==> src/rtl/hdma_ddr_arbiter_if.sv <==
// hdma_ddr_arbiter_if: burst command and beat handshake between the arbiter (master) and the DDR3 controller (slave)
//   cmd_valid/cmd_ready/cmd_wr/cmd_addr/cmd_len : one burst command per grant
//   ddr_wdata_req / ddr_rdata_valid               : one 128-bit beat taken / delivered this cycle
interface hdma_ddr_arbiter_if #(parameter int ADDR_W = 28) ();
  logic              cmd_valid;
  logic              cmd_ready;
  logic              cmd_wr;
  logic [ADDR_W-1:0] cmd_addr;
  logic [7:0]        cmd_len;
  logic              ddr_wdata_req;
  logic              ddr_rdata_valid;
  modport master (output cmd_valid, cmd_wr, cmd_addr, cmd_len, input cmd_ready, ddr_wdata_req, ddr_rdata_valid);
  modport slave (input cmd_valid, cmd_wr, cmd_addr, cmd_len, output cmd_ready, ddr_wdata_req, ddr_rdata_valid);
endinterface

==> src/rtl/hdma_ddr_arbiter.sv <==
// hdma_ddr_arbiter: round-robin sharing of one DDR3 burst port between write/read of two video channels
//   clk_100, rst (sync, active-high), init_done, wr_load_1/_2, rd_load : control
//   wfifo_rcount_1/_2, rfifo_wcount_1/_2 : FIFO fill levels driving the requests
//   ddr (hdma_ddr_arbiter_if.master)     : burst command + beat handshake
//   wfifo_rden_1/_2, rfifo_wren_1/_2     : combinational FIFO strobes of the granted channel
//   wr_opera_en_2 (wfifo_dout select), busy
//   Optional macro HDMA_ARB_PINGPONG_EN: two frame banks per channel
module hdma_ddr_arbiter #(
  parameter int                ADDR_W      = 28,
  parameter int                BURST_LEN   = 64,
  parameter int                FRAME_WORDS = 115200,
  parameter int                FIFO_DEPTH  = 1024,
  parameter logic [ADDR_W-1:0] BASE_1      = 'h0000000,
  parameter logic [ADDR_W-1:0] BASE_2      = 'h0080000
) (
  input  logic               clk_100,
  input  logic               rst,
  input  logic               init_done,
  input  logic               wr_load_1,
  input  logic               wr_load_2,
  input  logic               rd_load,
  input  logic [10:0]        wfifo_rcount_1,
  input  logic [10:0]        wfifo_rcount_2,
  input  logic [10:0]        rfifo_wcount_1,
  input  logic [10:0]        rfifo_wcount_2,
  hdma_ddr_arbiter_if.master ddr,
  output logic               wfifo_rden_1,
  output logic               wfifo_rden_2,
  output logic               rfifo_wren_1,
  output logic               rfifo_wren_2,
  output logic               wr_opera_en_2,
  output logic               busy
);
  typedef enum logic [2:0] {IDLE, CMD, WDATA, RDATA, DONE} state_t;
  localparam logic [ADDR_W-1:0] BL    = ADDR_W'(BURST_LEN);
  localparam logic [ADDR_W-1:0] FW    = ADDR_W'(FRAME_WORDS);
  localparam logic [7:0]        LEN   = 8'(BURST_LEN);
  localparam logic [10:0]       BL11  = 11'(BURST_LEN);
  localparam logic [11:0]       BL12  = 12'(BURST_LEN);
  localparam logic [11:0]       DEPTH = 12'(FIFO_DEPTH);
  // Requester index: 0 = W1, 1 = R1, 2 = W2, 3 = R2 (bit 0 = read, bit 1 = ch2)
  state_t            state_q;
  logic [1:0]        ptr_q, g_q, win, idx;
  logic [3:0]        pend_q, pend_in, req;
  logic [ADDR_W-1:0] off_q [4];
  logic [ADDR_W-1:0] addr_d, cmd_addr_q;
  logic [7:0]        cnt_q, cmd_len_q;
  logic              found, app, beat, cmd_wr_q, opera_q;
`ifdef HDMA_ARB_PINGPONG_EN
  logic [3:0]        bank_q, bank_d;
`endif
  always_comb begin
    // Loads take effect only when no burst is in flight: IDLE, or DONE after the offset update
    app = state_q == IDLE || state_q == DONE;
    pend_in = pend_q | {rd_load, wr_load_2, rd_load, wr_load_1};
    req = {4{init_done}} & {({1'b0, rfifo_wcount_2} + BL12) <= DEPTH, wfifo_rcount_2 >= BL11,
                            ({1'b0, rfifo_wcount_1} + BL12) <= DEPTH, wfifo_rcount_1 >= BL11};
    win = '0;
    idx = '0;
    found = 1'b0;
    // Scan from farthest to nearest so the last hit is the first active requester from ptr_q
    for (int i = 3; i >= 0; i--) begin
      idx = ptr_q + 2'(i);
      if (req[idx]) begin
        win = idx;
        found = 1'b1;
      end
    end
    beat = state_q == WDATA ? ddr.ddr_wdata_req : state_q == RDATA && ddr.ddr_rdata_valid;
`ifdef HDMA_ARB_PINGPONG_EN
    bank_d = bank_q;
    if (app) begin
      bank_d[0] = bank_q[0] ^ pend_in[0];
      bank_d[2] = bank_q[2] ^ pend_in[2];
      bank_d[1] = pend_in[1] ? ~bank_d[0] : bank_q[1];
      bank_d[3] = pend_in[1] ? ~bank_d[2] : bank_q[3];
    end
    addr_d = (win[1] ? BASE_2 : BASE_1) + (pend_in[win] ? '0 : off_q[win]) + (bank_d[win] ? FW : '0);
`else
    addr_d = (win[1] ? BASE_2 : BASE_1) + (pend_in[win] ? '0 : off_q[win]);
`endif
  end
  always_ff @(posedge clk_100) begin
    if (rst) begin
      state_q <= IDLE;
      ptr_q <= '0;
      g_q <= '0;
      pend_q <= '0;
      cnt_q <= '0;
      cmd_wr_q <= 1'b0;
      cmd_addr_q <= '0;
      cmd_len_q <= '0;
      opera_q <= 1'b0;
      for (int i = 0; i < 4; i++) off_q[i] <= '0;
`ifdef HDMA_ARB_PINGPONG_EN
      bank_q <= '0;
`endif
    end else begin
      pend_q <= app ? '0 : pend_in;
`ifdef HDMA_ARB_PINGPONG_EN
      bank_q <= bank_d;
`endif
      // A load in DONE overrides the increment of the finishing burst
      for (int i = 0; i < 4; i++)
        if (app && pend_in[i]) off_q[i] <= '0;
        else if (state_q == DONE && g_q == 2'(i)) off_q[i] <= (off_q[i] + BL + BL > FW) ? '0 : off_q[i] + BL;
      if (beat) cnt_q <= cnt_q == LEN - 8'd1 ? '0 : cnt_q + 8'd1;
      case (state_q)
        IDLE: if (found) begin
          state_q <= CMD;
          g_q <= win;
          ptr_q <= win + 2'd1;
          cmd_wr_q <= ~win[0];
          cmd_addr_q <= addr_d;
          cmd_len_q <= LEN;
          if (!win[0]) opera_q <= win[1];
        end
        CMD: if (ddr.cmd_ready) state_q <= cmd_wr_q ? WDATA : RDATA;
        WDATA, RDATA: if (beat && cnt_q == LEN - 8'd1) state_q <= DONE;
        default: state_q <= IDLE;
      endcase
    end
  end
  assign ddr.cmd_valid = state_q == CMD;
  assign ddr.cmd_wr = cmd_wr_q;
  assign ddr.cmd_addr = cmd_addr_q;
  assign ddr.cmd_len = cmd_len_q;
  assign wfifo_rden_1 = state_q == WDATA && g_q == 2'd0 && ddr.ddr_wdata_req;
  assign wfifo_rden_2 = state_q == WDATA && g_q == 2'd2 && ddr.ddr_wdata_req;
  assign rfifo_wren_1 = state_q == RDATA && g_q == 2'd1 && ddr.ddr_rdata_valid;
  assign rfifo_wren_2 = state_q == RDATA && g_q == 2'd3 && ddr.ddr_rdata_valid;
  assign wr_opera_en_2 = opera_q;
  assign busy = state_q != IDLE;
endmodule

==> src/flat_wrapper.sv <==
// flat-port wrapper written by rule: the top's interface ports become plain ports
module hdma_ddr_arbiter_flat 
#(
  parameter int                ADDR_W      = 28,
  parameter int                BURST_LEN   = 64,
  parameter int                FRAME_WORDS = 115200,
  parameter int                FIFO_DEPTH  = 1024,
  parameter logic [ADDR_W-1:0] BASE_1      = 'h0000000,
  parameter logic [ADDR_W-1:0] BASE_2      = 'h0080000
)
  (clk_100, rst, init_done, wr_load_1, wr_load_2, rd_load, wfifo_rcount_1, wfifo_rcount_2, rfifo_wcount_1, rfifo_wcount_2, wfifo_rden_1, wfifo_rden_2, rfifo_wren_1, rfifo_wren_2, wr_opera_en_2, busy, ddr_cmd_valid, ddr_cmd_wr, ddr_cmd_addr, ddr_cmd_len, ddr_cmd_ready, ddr_ddr_wdata_req, ddr_ddr_rdata_valid);
  hdma_ddr_arbiter_if #(.ADDR_W(ADDR_W)) ddr_i ();
  input  logic clk_100;
  input  logic rst;
  input  logic init_done;
  input  logic wr_load_1;
  input  logic wr_load_2;
  input  logic rd_load;
  input  logic [10:0] wfifo_rcount_1;
  input  logic [10:0] wfifo_rcount_2;
  input  logic [10:0] rfifo_wcount_1;
  input  logic [10:0] rfifo_wcount_2;
  output logic wfifo_rden_1;
  output logic wfifo_rden_2;
  output logic rfifo_wren_1;
  output logic rfifo_wren_2;
  output logic wr_opera_en_2;
  output logic busy;
  output wire logic [$bits(ddr_i.cmd_valid)-1:0] ddr_cmd_valid;
  output wire logic [$bits(ddr_i.cmd_wr)-1:0] ddr_cmd_wr;
  output wire logic [$bits(ddr_i.cmd_addr)-1:0] ddr_cmd_addr;
  output wire logic [$bits(ddr_i.cmd_len)-1:0] ddr_cmd_len;
  input wire logic [$bits(ddr_i.cmd_ready)-1:0] ddr_cmd_ready;
  input wire logic [$bits(ddr_i.ddr_wdata_req)-1:0] ddr_ddr_wdata_req;
  input wire logic [$bits(ddr_i.ddr_rdata_valid)-1:0] ddr_ddr_rdata_valid;
  assign ddr_cmd_valid = ddr_i.cmd_valid;
  assign ddr_cmd_wr = ddr_i.cmd_wr;
  assign ddr_cmd_addr = ddr_i.cmd_addr;
  assign ddr_cmd_len = ddr_i.cmd_len;
  assign ddr_i.cmd_ready = ddr_cmd_ready;
  assign ddr_i.ddr_wdata_req = ddr_ddr_wdata_req;
  assign ddr_i.ddr_rdata_valid = ddr_ddr_rdata_valid;
  hdma_ddr_arbiter #(.ADDR_W(ADDR_W), .BURST_LEN(BURST_LEN), .FRAME_WORDS(FRAME_WORDS), .FIFO_DEPTH(FIFO_DEPTH), .BASE_1(BASE_1), .BASE_2(BASE_2)) u_core (.clk_100(clk_100), .rst(rst), .init_done(init_done), .wr_load_1(wr_load_1), .wr_load_2(wr_load_2), .rd_load(rd_load), .wfifo_rcount_1(wfifo_rcount_1), .wfifo_rcount_2(wfifo_rcount_2), .rfifo_wcount_1(rfifo_wcount_1), .rfifo_wcount_2(rfifo_wcount_2), .ddr(ddr_i), .wfifo_rden_1(wfifo_rden_1), .wfifo_rden_2(wfifo_rden_2), .rfifo_wren_1(rfifo_wren_1), .rfifo_wren_2(rfifo_wren_2), .wr_opera_en_2(wr_opera_en_2), .busy(busy));
endmodule
==> config.mk <==
export PLATFORM = ihp-sg13g2
export DESIGN_NAME = hdma_ddr_arbiter_flat
export DESIGN_NICKNAME = d
export VERILOG_FILES = /design/src/rtl/hdma_ddr_arbiter_if.sv /design/src/rtl/hdma_ddr_arbiter.sv /design/src/flat_wrapper.sv
export SDC_FILE = /design/constraint.sdc
export NUM_CORES = 1
export LEC_CHECK = 0
export ABC_AREA = 1
export CAP_MARGIN = 20
export CORE_MARGIN = 17
export CORE_UTILIZATION = 24
export CTS_CLUSTER_SIZE = 4
export DETAILED_ROUTE_END_ITERATION = 6
export DONT_BUFFER_PORTS = 1
export MAX_ROUTING_LAYER = Metal4
export PLACE_DENSITY_LB_ADDON = 0.3
export SYNTH_ARGS = -nofsm -noshare
export SYNTH_HDL_FRONTEND = slang
export SYNTH_SLANG_ARGS = --single-unit
==> constraint.sdc <==
create_clock -name clk_100 -period 7.2 [get_ports clk_100]
set_clock_uncertainty 0.05 [all_clocks]
set_input_delay 0.72 -clock clk_100 [delete_from_list [all_inputs] [get_ports clk_100]]
set_output_delay 0.72 -clock clk_100 [all_outputs]
set_load 0.01 [all_outputs]
---- After elaboration in Yosys (flattened, before gate mapping) ----
Memory sizes are Yosys's and may differ from the RTL's.
Index checks and enable logic that the tools add are counted.
word-level totals
  register bits ........................... 50
  bits in writable memories ............... 112
  input bits .............................. 53
  output and inout port bits .............. 44
  memories kept ........................... 1
memories
  memory        depth  width  rd ports  clocked after Yosys merged registers in  write ports  RTL line                source
  u_core.off_q  4      28     5         0                                        4            hdma_ddr_arbiter.sv:45  logic [ADDR_W-1:0] off_q [4];
operators by class
  add/sub/neg operators ................... 16
  order comparisons ....................... 13
  equality and inequality tests ........... 11
  mux-type cells .......................... 69
  bitwise gates (word level) .............. 11
  reductions and logical operators ........ 27
operators with widths
  operator                 number
  $mux W28                 13
  $add A28 B7 Y28 const B  8
  $gt A28 B17 Y1 const B   4
  $mux W1                  41
  $add A28 B28 Y28         1
  $add A11 B7 Y12 const B  2
  $le A12 B11 Y1 const B   2
  $ge A11 B7 Y1 const B    2
  $mux W20                 1
  $logic_and A1 B1 Y1      18
  $lt A2 B3 Y1 const B     5
  $bmux W1 S2              5
  $mux W3                  3
  $pmux W3 S3              1
  $add A8 B1 Y8 const B    1
  $eq A8 B6 Y1 const B     1
  $mux W2                  4
  $mux W8                  1
  $or A1 B1 Y1             8
  $eq A3 B2 Y1 const B     2
  $ne A2 B1 Y1 const B     3
  $reduce_and A3 Y1        2
  $add A2 B1 Y2 const B    2
  $add A2 B2 Y2 const B    2
  other kinds (13)         15

---- Logic depth before layout (Yosys ltp) ----
Gate-level depths: netlist (run 1).
  depth in word-level cells ............... 13
  gate-level depth with buffers ........... 27
  mapped depth without buffers ............ 25

---- Least setup slack after synthesis (run 1) ----
No wires, ideal clock.
  kind .................................... input -> register
  from .................................... input rfifo_wcount_1[7]
  to ...................................... register u_core.cmd_addr_q[27] (netlist: u_core.ddr.cmd_addr[27])
  library setup time ...................... 0.120 ns
  arrival time ............................ 2.541 ns
  data required time ...................... 7.030 ns
  slack ................................... 4.488 ns
  stages on the path ...................... 23
  cell sequence ........................... nand3_1 > nor2b_1 > nand2_1 > nand3_1 > nand2_1 > nand2_1 > and2_1 > buf_1 > nand2b_1 > nor2_1 > nor2b_1 > buf_2 > inv_2 > nand3_1 > nand2_1 > nand3_1 > nor3_1 > nand3_1 > nor3_1 > nand3_1 > nand2_1 > nor2_1 > nor2_1
between the ends
  word-level cells in the longest chain between the ends .. 13
  elaborated cells between the ends (all ways) .. 26
  those cells by class .................... add/sub (2); order compare (1); mux (20); bitwise (1); reduce/logical (1); memory (1)
ends and longest elaborated chain
  what                           RTL line                 source
  from (decl)                    flat_wrapper.sv:21       input logic [10:0] rfifo_wcount_1;
  $add A11 B7 Y12 *              hdma_ddr_arbiter.sv:57   ({1'b0, rfifo_wcount_1} + BL12) <= DEPTH, wfifo_rcount_1 >= BL11};
  $le A12 B11 Y1 *               hdma_ddr_arbiter.sv:57
  $and A4 B4 Y4 *                hdma_ddr_arbiter.sv:56   req = {4{init_done}} & {({1'b0, rfifo_wcount_2} + BL12) <= DEPTH, wfifo_rcount_2 >= BL11,
  $bmux W1 S2                    hdma_ddr_arbiter.sv:64   if (req[idx]) begin
  $mux W1 (not written as such)  hdma_ddr_arbiter.sv:64
  $mux W2 (4 in a row)           hdma_ddr_arbiter.sv:64
  $bmux W1 S2                    hdma_ddr_arbiter.sv:80   addr_d = (win[1] ? BASE_2 : BASE_1) + (pend_in[win] ? '0 : off_q[win]);
  $mux W1 (not written as such)  hdma_ddr_arbiter.sv:80
  $mux W28                       hdma_ddr_arbiter.sv:80
  $add A28 B28 Y28               hdma_ddr_arbiter.sv:80
  to (signal assigned)           hdma_ddr_arbiter.sv:114  cmd_addr_q <= addr_d;
  to (decl)                      hdma_ddr_arbiter.sv:46   logic [ADDR_W-1:0] addr_d, cmd_addr_q;
Every way passes the cells marked *; elsewhere a longest branch is shown, timed or not. The select of a mux whose other input is x is not followed.
A chain may end at the register's enable or synchronous reset.

==> results of run 1 <==
[cells in the final DEF, fill, tap and decap left out, drive strengths merged, types with 7 or more instances in the layout]
| cell type | count |
|---|---|
| nand2 | 225 |
| inv | 161 |
| dfrbpq | 131 |
| tiehi | 131 |
| nor2 | 127 |
| o21ai | 113 |
| buf | 101 |
| nand3 | 97 |
| a21oi | 94 |
| xnor2 | 64 |
| nor3 | 58 |
| a22oi | 21 |
| nand4 | 20 |
| nand2b | 17 |
| tielo | 13 |
| nor2b | 13 |
| nor4 | 12 |
| and2 | 10 |
| nand3b | 8 |
| xor2 | 7 |
[power breakdown]
group          switching (mW)  internal [mW]
clock network           0.279          0.659
registers              0.0400           1.07
logic                   0.466          0.184
[kinds of logic (layout without fill, tap and decap cells)]
logic type      Yosys count  after routing  synth area share
flops                   131            131            0.3967
simple gates            591            591            0.3086
xor+xnor                 71             71           0.06370
buf+inv                 228            262           0.09196
other cells               2            144         0.0008972
compound gates          235            235            0.1381
[per-stage QoR]
| step | hold slack, ps | instances | total power, mW | instance area, um^2 |
|---|---|---|---|---|
| floorplan | 202.1 | 1400 | 1.558 | 17210 |
| global placement | 227.1 | 1382 | 1.763 | 16970 |
| detailed placement | 224.5 | 1382 | 1.768 | 16970 |
| CTS | 229.3 | 1434 | 2.719 | 18490 |
| global route | 242.6 | 1434 | 2.843 | 18490 |
| finish | 222.8 | 1434 | 2.698 | 18490 |
[cell type report]
cell class                 instances  area share
multi-input combinational        897      0.4466
timing repair buffer              52     0.02041
tie                              144     0.05651
clock buffer                      49     0.08133
inverter                         158     0.04729
clock inverter                     3   0.0008830
sequential                       131      0.3470
[worst max path at each step]
stage | from | to | slack [ps] | depth (start not counted)
floorplan | rfifo_wcount_1[7] | u_core.ddr.cmd_addr[27] | 4490 | 23
global placement | rfifo_wcount_1[7] | u_core.ddr.cmd_addr[27] | 3960 | 23
detailed placement | rfifo_wcount_1[7] | u_core.ddr.cmd_addr[26] | 3880 | 23
CTS | u_core.off_q[2][9] | u_core.off_q[2][12] | 3950 | 22
global route | u_core.off_q[1][8] | u_core.off_q[1][8] | 3580 | 23
finish | u_core.off_q[2][9] | u_core.off_q[2][12] | 3940 | 22
[critical path, cell delays in order (launching register included)]
cell	delay, ps
dfrbpq_1	220
nand2_1	100
nor2_2	110
nand2_2	60
nor2_2	110
nand3_1	160
nand2b_2	180
nor3_2	140
nand2_2	80
nor3_1	170
nand3_1	220
nand3b_1	220
nor2_2	90
inv_1	60
nor2_1	140
xnor2_1	120
nand2_1	60
nand3_1	100
nor2_2	160
buf_1	160
buf_1	200
nor2_2	130
nor2_1	70
[metal layers]
metal,vias up,part of all wire
Metal3,116,0.45
Metal4,0,0.022
Metal5,-,0
Metal1,4421,-
Metal2,3669,0.53
[registers in the layout, summed over array words and instances, names as in the netlist]
name                  cells
u_core.off_q             88
u_core.ddr.cmd_addr      22
u_core.cnt_q              8
u_core.pend_q             4
u_core.state_q            3
u_core.g_q                2
u_core.ptr_q              2
u_core.ddr.cmd_len        1
u_core.wr_opera_en_2      1
==> impl_metrics.csv, run 1 <==
group,metric,value,unit
outcome,outcome,"finished, violations left",
outcome,violations,"fanout limit",
logic_synthesis,seq_area_frac_synth,0.3967,
die,placementRows,68,
global_route,use_metal4,0.001137,
critical_path,start_kind,"flop",
logic_synthesis,syn_area_per_cell,12.86,um^2
placement,dp_hpwl,27.72,mm
sta,min_period,3262,ps
routing,vias,8206,
flow_run,maxCapViolCount,0,
sta,setup_slack,3938,ps
logic_synthesis,synthFlopType,"dfrbpq_1",
cts,ctsHoldBuffers,0,
logic_synthesis,synth_most_common_cell,"nand2_1",
final_layout,final_nets,1486,
die,initial_core_util,0.2428,
routing,drt-wirelength-per-cell,23.99,um
final_layout,final_layout_size_suffix_gt1_frac,0.06625,
final_layout,multi_input_area,8259,um^2
power,ir_worst_vdd,4241,uV
placement,pre_cts_ws,3881,ps
logic_synthesis,netlist_top_cells_area,"dfrbpq_1 (40%), nand2_1 (9.6%), o21ai_1 (6.3%)",
cts,path_clk_slew,30,ps
logic_synthesis,synth_cells,1258,
final_layout,syn2layout_area_growth,14.31,%
critical_path,crit_fanout,8,
routing,drc_errors,0,
logic_synthesis,synth-seq-cells,131,
routing,drt-metal2-wl,18.30,mm
cts,clock_latency,370,ps
sta,setup_violations,0,
die,taps,0,
logic_synthesis,yosysWarnings,1,
routing,vias_per_cell,5.722,
routing,ant_nets,0,
power,leakage,3059,nW
critical_path,reg2reg_depth,22,
cts,cts_tree,"built",
min_path,hp-class,"flop to flop",
critical_path,rr_endpoint,"u_core.off_q[2][12]",
placement,place.gp.congestion,0.5428,
critical_path,critical_path_required,7390,ps
routing,dr.first_iter.drc_count,359,
sta,finalCritPeriodShare,0.4530,
sta,timing.fmax,0.3066,GHz
global_route,grtUsagemetal2,0.1264,
cts,cts_resized,0,
sta,maxSlewHeadroom,0.8186,
global_route,grt_overflow,0,
global_route,grt_pass1_wl,53.39,mm
global_route,grt_pass1_vias,8231,
critical_path,critPathKind,"flop to flop",
global_route,metal3_usage,0.08638,
routing,wl_metal4,748,um
sta,rsz0062_at_grt,"no",
logic_synthesis,synth_commonest_cells,"nand2_1 (214), inv_1 (154), dfrbpq_1 (131), nor2_1 (113), o21ai_1 (113)",
sta,tightest_slew,454.9,ps
die,pin_count,97,
die,die-width,293.6,um
global_route,grtUsageTotal,0.07248,
cts,cts_buffers,49,
logic_synthesis,yosysTopAreaCell,"dfrbpq_1",
die,coreArea,66620,um^2
routing,dr.pass1.iters,4,
final_layout,seq_area,6418,um^2
global_route,grt_max_degree,37,
global_route,antenna_found_initial,0,
min_path,holdPathStages,1,
power,p_per_area,145.9,nW/um^2
global_route,top_usage_layer,"Metal2",
sta,hold_viol,0,
cts,cts_root_buffer,"buf_8",
cts,cts_buffer_depth,3,
logic_synthesis,yosysTopAreaCellShare,0.3967,
critical_path,arrival,3450,ps
cts,clock_sinks,131,
final_layout,fillers,4630,
routing,dr_wl_metal3,15.35,mm
logic_synthesis,synth.distinct_cells,35,
final_layout,n_antenna_cell,0,
critical_path,cp-end-kind,"flop",
final_layout,final_core_utilization,0.2776,
critical_path,r2r_slack,3940,ps
min_path,hp-start,"u_core.cnt_q[7]",
sta,drv_fanout,1,
logic_synthesis,synthesis.area,16180,um^2
die,dieArea,86220,um^2
sta,tns,0,ps
placement,io_buffers,0,
critical_path,r2r_start,"u_core.off_q[2][9]",
cts,cts_setup_buffers,0,
die,fp.dieH,293.6,um
min_path,hold_end,"u_core.state_q[2]",
routing,wl,34.40,mm
cts,clock_tree.htree_level_count,5,
sta,drv_slew,0,
(Power assumes the default switching activity.)
==> inputs of run 2 (changes only) <==
==> constraint.sdc (replaced) <==
create_clock -name clk_100 -period 2.88 [get_ports clk_100]
set_clock_uncertainty 0.05 [all_clocks]
set_input_delay 0.288 -clock clk_100 [delete_from_list [all_inputs] [get_ports clk_100]]
set_output_delay 0.288 -clock clk_100 [all_outputs]
set_load 0.01 [all_outputs]
==> impl_metrics.csv, run 2 (synthesis gave the netlist of run 1 again) <==
group,metric,value,unit
global_route,grt_overflow,0,
cts,clock_sinks,131,
power,leakage,3037,nW
die,coreArea,66620,um^2
routing,wl,35.03,mm
outcome,violations,"fanout limit",
critical_path,start_kind,"flop",
sta,setup_violations,0,
critical_path,arrival,2840,ps
sta,maxSlewHeadroom,0.8512,
routing,ant_nets,0,
final_layout,n_antenna_cell,0,
sta,tightest_slew,373.1,ps
critical_path,critPathKind,"flop to flop",
final_layout,final_cells,1489,
placement,place.gp.congestion,0.5399,
routing,dr.pass1.iters,4,
global_route,grt_max_degree,33,
sta,min_period,2643,ps
min_path,hp-class,"primary input to flop",
placement,pre_cts_ws,121.5,ps
power,ir_worst_vdd,5886,uV
outcome,outcome,"finished, violations left",
placement,io_buffers,0,
critical_path,cp-end-kind,"flop",
cts,cts_tree,"built",
sta,timing.fmax,0.3784,GHz
sta,rsz0062_at_grt,"yes",
placement,dp.cells,1408,
sta,setup_slack,237.4,ps
sta,hold_viol,0,
flow_run,maxCapViolCount,0,
final_layout,syn2layout_area_growth,18.25,%
final_layout,final_nets,1541,
final_layout,layout_commonest_cell,"nand2_1",
placement,dp_hpwl,27.99,mm
cts,path_clk_slew,30,ps
final_layout,top_register,"u_core.off_q",
die,dieArea,86220,um^2
die,placementRows,68,
cts,cts_root_buffer,"buf_8",
sta,finalCritPeriodShare,0.9176,
final_layout,fillers,4553,
routing,dr.first_iter.drc_count,371,
die,taps,0,
die,initial_core_util,0.2428,
sta,drv_fanout,1,
final_layout,final_layout_size_suffix_gt1_frac,0.08999,
final_layout,largest_reg_flops,88,
global_route,grt_pass1_vias,8277,
critical_path,critical_path_required,3080,ps
sta,drv_slew,0,
routing,vias_per_cell,5.627,
power,p_per_area,356.2,nW/um^2
routing,vias,8378,
cts,cts_buffer_depth,3,
sta,tns,0,ps
global_route,antenna_found_initial,0,
cts,clock_tree.htree_level_count,5,
final_layout,final_cell_mix,"nand2_1 (209), inv_1 (157), tiehi (131), dfrbpq_1 (129), o21ai_1 (113)",
cts,clock_latency,370,ps
global_route,grtUsageTotal,0.07235,
sta,holdWs,119.4,ps
routing,drc_errors,0,
routing,drt-wirelength-per-cell,23.52,um
placement,postPlaceCellArea,17250,um^2
die,die-width,293.6,um
global_route,grt_pass1_wl,53.47,mm
critical_path,crit_fanout,8,
cts,cts_buffers,49,
die,fp.dieH,293.6,um
final_layout,fin_area,19130,um^2
die,pin_count,97,
## run 2: cell count changes in the layout (fill, tap and decap cells not counted), sizes merged
cell / delta
buf: +51
dlygate4sd3: +4
## run 2: path summary, 6_finish.rpt
check | start | end | slack, ps | cells past startpoint
setup / recovery | u_core.off_q[1][6] | u_core.off_q[1][21] | 240 | 20
hold / removal | ddr_cmd_ready | u_core.state_q[1] | 120 | 4
setup reg to reg | u_core.off_q[1][6] | u_core.off_q[1][21] | 240 | 20
hold reg to reg | u_core.cnt_q[7] | u_core.state_q[2] | 220 | 1
## run 2: worst max-delay path, cell delays in order, from the launching register on
cell	delay (ps)
dfrbpq_2	210
nand2_2	80
nor3_2	150
nand2_2	90
nor2_2	90
nand3_1	120
buf_1	110
xnor2_1	130
nand3_1	160
nor3_1	200
and3_1	180
nand2_1	70
nor3_1	130
nor2_1	70
a21oi_1	70
nand4_1	120
nor3_2	150
buf_8	120
buf_1	80
nand3_1	90
nand2_1	50
## run 2: through the flow
stage / total power [mW] / util
3_3_place_gp: 4.439 / 0.2590
2_1_floorplan: 3.894 / -
3_5_place_dp: 4.452 / 0.2590
4_1_cts: 6.828 / 0.2828
5_1_grt: 7.196 / 0.2871
6_report: 6.814 / 0.2871
## run 2: cell type report
type | instances | area [um^2] | share of cell area
timing repair buffer | 107 | 945.3 | 0.04941
sequential | 131 | 6421 | 0.3356
multi-input combinational | 897 | 8324 | 0.4351
tie | 144 | 1045 | 0.05463
inverter | 158 | 874.5 | 0.04571
clock buffer | 49 | 1504 | 0.07862
clock inverter | 3 | 16.33 | 0.0008536
## run 2: what timing repair did
item / 4_1_cts / 5_1_grt
resized for setup: 0 / 26
hold buffers: 4 / 0
setup buffers: 0 / 20
endpoints found under the setup margin: 0 / 89
endpoints found under the hold margin: 36 / 0
## run 2: layer usage
layer / part of all wire / routed length (um) / vias up / track usage
Metal5: 0 / 0 / - / -
Metal4: 0.024 / 847 / 0 / 0.0009395
Metal2: 0.53 / 18540 / 3681 / 0.1251
Metal3: 0.45 / 15640 / 157 / 0.08728
Metal1: - / - / 4540 / -
## run 2: power by group
| part | switching (mW) | total (mW) | internal, mW |
|---|---|---|---|
| Sequential | 0.102 | 2.77 | 2.67 |
| Combinational | 1.19 | 1.70 | 0.512 |
| Clock | 0.692 | 2.34 | 1.65 |
==> inputs of run 3 (changes only) <==
--- a/config.mk
+++ b/config.mk
@@ -6,6 +6,7 @@
 export NUM_CORES = 1
 export LEC_CHECK = 0
 export ABC_AREA = 1
+export ABC_CLOCK_PERIOD_IN_PS = 2200
 export CAP_MARGIN = 20
 export CORE_MARGIN = 17
 export CORE_UTILIZATION = 24
==> constraint.sdc (replaced) <==
create_clock -name clk_100 -period 2.2 [get_ports clk_100]
set_clock_uncertainty 0.05 [all_clocks]
set_input_delay 0.22 -clock clk_100 [delete_from_list [all_inputs] [get_ports clk_100]]
set_output_delay 0.22 -clock clk_100 [all_outputs]
set_load 0.01 [all_outputs]
==> impl_metrics.csv, run 3 (synthesis gave the netlist of run 1 again) <==
group,metric,value,unit
outcome,outcome,"finished, violations left",
outcome,violations,"fanout limit, setup timing",
critical_path,arrival,2600,ps
final_layout,layout_commonest_cell,"buf_1",
power,p_per_area,437.2,nW/um^2
cts,clock_tree.htree_level_count,5,
die,taps,0,
min_path,hp-class,"primary input to flop",
sta,finalCritPeriodShare,1.092,
sta,drv_slew,0,
critical_path,cp-end-kind,"flop",
global_route,grt_overflow,0,
cts,cts_buffers,49,
critical_path,critPathKind,"flop to flop",
placement,pre_cts_ws,-200.6,ps
critical_path,start_kind,"flop",
cts,cts_buffer_depth,3,
final_layout,n_antenna_cell,0,
routing,vias_per_cell,5.247,
placement,io_buffers,0,
routing,wl_metal4,827,um
final_layout,final_layout_size_suffix_gt1_frac,0.1619,
critical_path,crit_family,"simple AND/OR/NAND/NOR gates",
critical_path,critPathMaxStageDelay,190,ps
sta,min_period,2403,ps
sta,tns,-11210,ps
final_layout,final_cell_mix,"buf_1 (336), nand2_1 (162), inv_1 (138), tiehi (131), dfrbpq_1 (117)",
power,ir_worst_vdd,14960,uV
cts,clock_sinks,131,
sta,tightest_slew,331.5,ps
routing,wl,39.02,mm
sta,rsz0062_at_grt,"yes",
sta,hold_viol,0,
sta,setup_violations,87,
die,coreArea,66620,um^2
critical_path,path_cells,"nand2_2 -> nor3_2 -> buf_1 -> xnor2_1 -> nand3_1 -> nor2_1 -> buf_1 -> nand3_1 -> nor3_2 -> buf_1 -> xnor2_1 -> nand4_1 -> nor3_1 -> nand4_1 -> nor3_2 -> buf_8 -> buf_1 -> nand3_1 -> nand2_1",
critical_path,crit_fanout,6,
die,placementRows,68,
routing,ant_nets,0,
die,fp.dieH,293.6,um
cts,path_clk_slew,30,ps
routing,drt-wirelength-per-cell,21.93,um
global_route,antenna_found_initial,0,
placement,place.gp.congestion,0.5413,
cts,cts_tree,"built",
global_route,grt_max_degree,33,
routing,dr.pass1.iters,5,
cts,clock_latency,370,ps
final_layout,final_nets,1829,
die,pin_count,97,
critical_path,path_buf_inv,5,
flow_run,maxCapViolCount,0,
routing,dr_wl_metal3,17.23,mm
sta,setup_slack,-203.1,ps
final_layout,fillers,4523,
sta,timing.fmax,0.4161,GHz
sta,drv_fanout,1,
cts,cts_root_buffer,"buf_8",
die,dieArea,86220,um^2
die,initial_core_util,0.2428,
sta,maxSlewHeadroom,0.8678,
routing,drt-metal2-wl,20.96,mm
final_layout,seq_area,6443,um^2
global_route,grtUsageTotal,0.07890,
critical_path,cp_slowest_cell,"dfrbpq_2",
routing,vias,9335,
final_layout,largest_reg_flops,88,
die,die-width,293.6,um
placement,dp_hpwl,30.06,mm
final_layout,top_register,"u_core.off_q",
critical_path,path_common_cell,"buf_1",
global_route,grt_pass1_vias,9174,
global_route,grt_pass1_wl,58.33,mm
routing,drc_errors,0,
final_layout,multi_input_area,8722,um^2
power,leakage,2873,nW
final_layout,syn2layout_area_growth,36.27,%
critical_path,critical_path_required,2400,ps
routing,dr.first_iter.drc_count,427,
-- run 3: cell count changes in the layout (fill, tap and decap cells not counted), moves of 13 or more --
| cell | before | now |
|---|---|---|
| buf_1 | 79 | 336 |
| buf_2 | 16 | 29 |
| buf_8 | 38 | 55 |
| inv_1 | 157 | 138 |
| inv_2 | 2 | 20 |
| nand2_1 | 209 | 162 |
| nand2_2 | 16 | 63 |
| nor2_1 | 110 | 93 |
| nor2_2 | 17 | 34 |
-- run 3: path summary, 6_finish.rpt --
path	slack (ps)	startpoint	endpoint	cells past startpoint
max	-200	u_core.off_q[1][6]	u_core.off_q[1][7]	19
min	110	rst	u_core.off_q[3][23]	3
max reg2reg	-200	u_core.off_q[1][6]	u_core.off_q[1][7]	19
min reg2reg	230	u_core.cnt_q[7]	u_core.state_q[2]	1
-- run 3: cell type report --
cell class                      instances  area share
Clock buffer                           51     0.06888
Clock inverter                          3   0.0007407
Timing Repair Buffer                  395      0.1537
Inverter                              158     0.04140
Multi-Input combinational cell        897      0.3956
Tie cell                              144     0.04740
Sequential cell                       131      0.2922
-- run 3: layer usage --
| layer | track usage | vias to the layer above | share of wire |
|---|---|---|---|
| Metal1 | - | 5116 | - |
| Metal2 | 0.1372 | 4077 | 0.54 |
| Metal3 | 0.09416 | 142 | 0.44 |
| Metal4 | 0.001483 | 0 | 0.021 |
| Metal5 | - | - | 0 |
-- run 3: tightest hold or removal path: stages --
cell and delay [ps]:
a21oi_1 30, nand2_1 160, o21ai_1 80
-- run 3: timing repair --
| item | CTS | global route |
|---|---|---|
| hold buffers | 4 | 0 |
| endpoints found under the hold margin | 36 | 0 |
| setup buffers | 48 | 61 |
| resized for setup | 44 | 98 |
| endpoints found under the setup margin | 106 | 117 |
| pin swaps | 39 | 59 |
-- run 3: power breakdown --
part | internal [mW] | switching (mW) | total [mW]
Combinational | 1.16 | 1.75 | 2.91
Sequential | 3.50 | 0.121 | 3.62
Clock | 2.17 | 0.943 | 3.11
Total | 6.82 | 2.82 | 9.64
-- run 3: through the flow --
step,instances,util,area [um^2],total power [mW],hold slack [ps]
finish,1779,0.3309,22050,9.638,105.8
global route,1779,0.3309,22050,10.17,90.54
CTS,1715,0.3176,21160,9.287,3.596
detailed placement,1612,0.2856,19030,6.111,222.8
global placement,1612,0.2856,19030,6.095,224.4
floorplan,1400,-,17380,5.102,202.1
